$ cat src/rtl/pow2.sv
// ----------------------------------------------------------------------------
// pow2 -- iterative fixed-point base-2 antilog unit
//
// Computes 2^x for x = k + f, where the operand word is {k[7:0], f[23:0]}
// (the same layout the log2 unit produces). The result is unsigned 16.16.
// The fractional part is handled by a shift-and-multiply loop over the bits
// of f, one bit per clock, multiplying a Q2.30 accumulator by
// C[i] = 2^(2^-i). The integer part is then applied as a left shift.
// Any k of 16 or more saturates the result and raises the overflow flag.
// Latency is fixed at 26 edges from accept to the done pulse.
//
// Ports:
//   clk              system clock, rising edge
//   rst              synchronous active-low reset
//   pow2_start       request pulse, only accepted while idle
//   x_in[31:0]       operand {k, f}, latched on accept
//   pow2_result_out  2^x in 16.16, held until the next accept or reset
//   pow2_busy        high from the cycle after accept until the SHIFT edge
//   pow2_done        one-cycle completion pulse
//   pow2_ovf         set when k >= 16, held with the result
//
// Build option:
//   POW2_ROUND_EN    when defined, the iteration products, the final shift and
//                    the C[i] constants use round-to-nearest. Otherwise all
//                    three truncate. Latency is the same in both builds.
// ----------------------------------------------------------------------------
module pow2 #(
    parameter int FRAC_W   = 24,
    parameter int OUT_FRAC = 16
) (
    input  logic        clk,
    input  logic        rst,
    input  logic        pow2_start,
    input  logic [31:0] x_in,
    output logic [31:0] pow2_result_out,
    output logic        pow2_busy,
    output logic        pow2_done,
    output logic        pow2_ovf
);

    localparam int ITER_W = $clog2(FRAC_W + 1);
    localparam int ROM_D  = 1 << ITER_W;
    localparam int SH     = 30 - OUT_FRAC;

    // ln(2) in Q64, used only when the coefficient table is elaborated
    localparam logic [127:0] LN2_Q64 = 128'hB172_17F7_D1CF_79AB;

    typedef enum logic [1:0] {IDLE, RUN, SHIFT} state_t;

    state_t              state;
    logic [7:0]          k_reg;
    logic [FRAC_W-1:0]   f_sh;
    logic [31:0]         acc;
    logic [ITER_W-1:0]   iter;

    logic [63:0]         product;
    logic [31:0]         acc_mul;
    logic [46:0]         wide;
    logic [31:0]         shifted;

    // Elaboration-time evaluation of 2^(2^-idx) * 2^30 as exp(ln2 * 2^-idx),
    // summed as a Taylor series in Q64 so the final floor/round at 2^-30 is
    // exact for every table entry.
    function automatic logic [31:0] coef(input int idx);
        logic [127:0] y;
        logic [127:0] term;
        logic [127:0] sum;
        y    = LN2_Q64 >> idx;
        term = 128'd1 << 64;
        sum  = term;
        for (int n = 1; n < 24; n++) begin
            term = (term * y) >> 64;
            term = term / 128'(n);
            sum  = sum + term;
        end
`ifdef POW2_ROUND_EN
        sum = sum + (128'd1 << 33);
`endif
        return sum[65:34];
    endfunction

    // Coefficient ROM, indexed directly by the iteration counter; entries
    // outside 1..FRAC_W are never selected during RUN and read as zero.
    logic [31:0] c_rom [0:ROM_D-1];

    for (genvar g = 0; g < ROM_D; g++) begin : g_rom
        localparam logic [31:0] C_VAL = ((g >= 1) && (g <= FRAC_W)) ? coef(g) : 32'd0;
        assign c_rom[g] = C_VAL;
    end

    // Datapath: one accumulator multiply step, and the final integer shift
    // into 16.16. The 47-bit intermediate holds acc << 15 without loss.
    always_comb begin
        product = {32'b0, acc} * {32'b0, c_rom[iter]};
`ifdef POW2_ROUND_EN
        product = product + 64'h0000_0000_2000_0000;
`endif
        acc_mul = 32'(product >> 30);

        wide = {15'b0, acc} << k_reg[3:0];
`ifdef POW2_ROUND_EN
        wide = wide + (47'd1 << (SH - 1));
`endif
        shifted = 32'(wide >> SH);
    end

    // Control FSM. The fraction is held in a shift register so that the bit
    // consumed on iteration i (f[FRAC_W-i]) is always the MSB.
    always_ff @(posedge clk) begin
        if (!rst) begin
            state           <= IDLE;
            k_reg           <= '0;
            f_sh            <= '0;
            acc             <= '0;
            iter            <= '0;
            pow2_result_out <= '0;
            pow2_busy       <= 1'b0;
            pow2_done       <= 1'b0;
            pow2_ovf        <= 1'b0;
        end else begin
            pow2_done <= 1'b0;
            unique case (state)
                IDLE: begin
                    if (pow2_start) begin
                        k_reg     <= x_in[31:24];
                        f_sh      <= x_in[FRAC_W-1:0];
                        acc       <= 32'h4000_0000;
                        iter      <= ITER_W'(1);
                        pow2_ovf  <= 1'b0;
                        pow2_busy <= 1'b1;
                        state     <= RUN;
                    end
                end
                RUN: begin
                    if (f_sh[FRAC_W-1]) begin
                        acc <= acc_mul;
                    end
                    f_sh <= f_sh << 1;
                    iter <= iter + 1'b1;
                    if (iter == ITER_W'(FRAC_W)) begin
                        state <= SHIFT;
                    end
                end
                SHIFT: begin
                    if (k_reg[7:4] != 4'd0) begin
                        pow2_result_out <= 32'hFFFF_FFFF;
                        pow2_ovf        <= 1'b1;
                    end else begin
                        pow2_result_out <= shifted;
                        pow2_ovf        <= 1'b0;
                    end
                    pow2_busy <= 1'b0;
                    pow2_done <= 1'b1;
                    state     <= IDLE;
                end
                default: begin
                    state <= IDLE;
                end
            endcase
        end
    end

endmodule

$ cat config.mk
export PLATFORM = ihp-sg13g2
export DESIGN_NAME = pow2
export DESIGN_NICKNAME = d
export VERILOG_FILES = /design/src/rtl/pow2.sv
export SDC_FILE = /design/constraint.sdc
export NUM_CORES = 2
export LEC_CHECK = 0
export ABC_AREA = 1
export BUFFER_PORTS_ARGS = -buffer_cell sg13g2_buf_2
export CAP_MARGIN = 20
export CORE_MARGIN = 20
export CORE_UTILIZATION = 65
export CTS_BUF_LIST = sg13g2_buf_8
export DETAILED_ROUTE_END_ITERATION = 12
export PLACE_DENSITY = 0.81
export REMOVE_ABC_BUFFERS = 1
export SLEW_MARGIN = 20
export SYNTH_ARGS = -nofsm -noshare
export SYNTH_HDL_FRONTEND = slang
export SYNTH_SLANG_ARGS = --single-unit
$ cat constraint.sdc
create_clock -name clk -period 12.3 [get_ports clk]
set_input_delay 0 -clock clk [delete_from_list [all_inputs] [get_ports clk]]
set_output_delay 0 -clock clk [all_outputs]
set_load 0.05 [all_outputs]
==> results by group <==
Logic synthesis
  – Post-synthesis sequential area ratio: 0.06020
  – Main synth FF type: dfrbpq_1
  – Unique masters post-synth: 39
  – Top-count cell post-synth: nand2_1
  – Syn Area/Cell: 10.02 sq um
  – Top-area cell type share of the netlist area: 0.1432
  – Synth area leader: nand2_1
  – Cells after Synth: 8607
  – Ys Warns: 1
  – Seq cells post-synth: 106
  – Ranking of synthesized cells by area: nand2_1, xnor2_1, xor2_1, nor2_1, nand3_1
  – Synth cell count leaders: nand2_1, nor2_1, inv_1
  – Mapped cell area: 86260 sq um

Timing
  – Tcrit/Tclk final: 0.4901
  – Hold slack: 0.02149 ns
  – Slew @ Worst Pin: ~0.58 ns
  – Final min period: 6.028 ns
  – Slew margin rel.: 0.7705
  – Final setup viols: 0
  – F_max: 0.1659 GHz
  – Fin. Hold Viols: 0
  – Final Skew: 0.008606 ns
  – Setup tns final: 0 ns
  – Max-fanout violation count: 1
  – RSZ-0062 raised after global routing: false
  – Final slew viol count: 0

Placement
  – Placer congestion estimate: about 0.55
  – IO buf count: 69
  – Post-DP HPWL: 171200 microns

Floorplanning
  – FP Rows: 95
  – # IOs: 70
  – Initial Util: 0.6602
  – Core area: 130700 sq um
  – Die area: 163400 sq um
  – Tap cells: 0
  – Chip Height: 404.3 microns
  – Die width: 404.3 microns

Final layout
  – Final nets: ~8700
  – Area Overhead vs Synth: -3.671%
  – Antenna Cells: 0
  – Post-layout util: 0.6360
  – Layout cell share with drive strength beyond 1: 0.06245
  – Top Registers: acc x32, pow2_result_out x32, f_sh x24

Global route
  – First-pass GRT wire length: between 300000 and 400000 microns
  – Initial antenna violation count: 0
  – Largest net degree at the start of global routing: 17
  – Vias in the first global route: around 47000
  – Total global routing overflow: 0
  – Total GRT Usage: 0.1502

Detailed routing
  – Via Count: 52480
  – Number of DRC markers in iteration 0: around 3700
  – DRC violations left: 0
  – Avg Vias per Cell: about 6.1
  – Number of nets with antenna violations after routing: 0
  – WL/cell: 22.62 microns
  – Pre-Repair DR Iteration Count: 5
  – Wirelength, routed: around 200000 microns

CTS
  – Clk root buf: buf_8
  – Cts repair resizes: 0
  – # Post-CTS Setup Buffers: 0
  – H-tree Lvls: 4
  – CTS Sinks: approximately 110
  – Total CTS buffers: 17
  – CTS tree: built
  – Clock latency on the worst-skew pair: ~0.24 ns
  – Max Root-Sink Buffers: 2
  – CTS clk-pin slew, worst paths: 0.04 ns
  – Hold Buf Count CTS: 12

Setup path
  – Crit-path slowest cell: dfrbpq_1
  – CP Data Required Time: 12.41 ns
  – Critical path type: reg -> reg
  – Crit start category: flop
  – Cell mode on critical path: nand2_2
  – Setup crit end kind: flop
  – Crit path DAT: 6.14 ns
  – Largest stage delay, worst path: 0.35 ns
  – Crit Path Max Fanout: 8

Min path
  – Min-Delay Path Class: in -> reg

Run status
  – Status: finished, violations left
  – Failing checks: max-fanout violations

Pwr
  – Leak: 3210 nW
  – Max VDD drop: 1168 uV
  – Power per standard cell area: 11.51 nW/um^2

Run
  – Maximum Capacitance Violations: 0
worst max-delay path, delay by kind of cell (launching register included):
kind	cells	cell delay (ns)
xor gates and xnor gates	11	1.87
DFF	1	0.35
AOI/OAI and AO/OA	3	0.29
and+or+nand+nor	28	2.19
buffers and inverters	6	1.15
final timing paths:
| path | start | end | slack (ns) | depth (start not counted) |
|---|---|---|---|---|
| worst max-delay path | iter[1] | acc[31] | 6.27 | 48 |
| worst min-delay path | x_in[12] | f_sh[12] | 0.02 | 4 |
| worst min register to register | k_reg[6] | k_reg[6] | 0.30 | 2 |
| worst max register to register | iter[1] | acc[31] | 6.27 | 48 |
kinds of logic (layout without fill, tap and decap cells):
| group | after synthesis | after routing | share of synthesized area |
|---|---|---|---|
| AOI/OAI and AO/OA | 1165 | 1165 | 0.1325 |
| xor gates and xnor gates | 1341 | 1341 | 0.2257 |
| buffers and inverters | 1468 | 1403 | 0.1535 |
| DFF | 106 | 106 | 0.06020 |
| muxes | 5 | 5 | 0.001052 |
| other | 1 | 106 | 0.00008414 |
| and+or+nand+nor | 4521 | 4521 | 0.4270 |
where the power goes:
group / switching [mW] / internal, mW
Sequential: 0.00688 / 0.480
Combinational: 0.188 / 0.0776
Clock: 0.0986 / 0.103
Total: 0.293 / 0.660
layout by cell type (no fill, tap or decap), types with 12 or more instances in the layout:
master	instances
a21o_1	138
a21oi_1	619
a21oi_2	30
a22oi_1	98
and2_1	114
buf_1	351
buf_2	69
buf_8	17
dfrbpq_1	106
dlygate4sd3_1	14
inv_1	897
inv_2	32
inv_4	12
nand2_1	1702
nand2_2	290
nand2b_1	225
nand3_1	684
nand3b_1	37
nor2_1	1105
nor2_2	56
nor2b_1	236
nor3_1	38
o21ai_1	276
tiehi	106
xnor2_1	754
xor2_1	587
final cells by class:
type / count / area, sq um
Multi-Input combinational cell: 7032 / 67810
Inverter: 946 / 5478
Clock buffer: 17 / 401.0
Timing Repair Buffer: 434 / 3402
Clock inverter: 6 / 32.66
Fill cell: 7770 / 47560
Tie cell: 106 / 769.3
Sequential cell: 106 / 5193
layer usage:
metal   vias to the layer above  routed length (microns)  GRT usage
Metal5                        -                      276  0.0002066
Metal4                       41                    23260    0.01518
Metal3                     2748                    77070     0.2174
Metal2                    23030                    94970     0.3860
Metal1                    26650                        -          -
through the flow:
| stage | setup slack [ns] | cell area [sq um] | cells | total power [mW] |
|---|---|---|---|---|
| CTS | 6.338 | 83060 | 8645 | 0.9481 |
| global route | 5.674 | 83090 | 8647 | 0.9922 |
| detailed placement | 6.362 | 82430 | 8610 | 0.7476 |
| global placement | 6.553 | 82430 | 8610 | 0.7408 |
| floorplan | 7.144 | 79250 | 8190 | 0.6560 |
| finish | 6.272 | 83090 | 8647 | 0.9568 |
(Power assumes the default switching activity.)
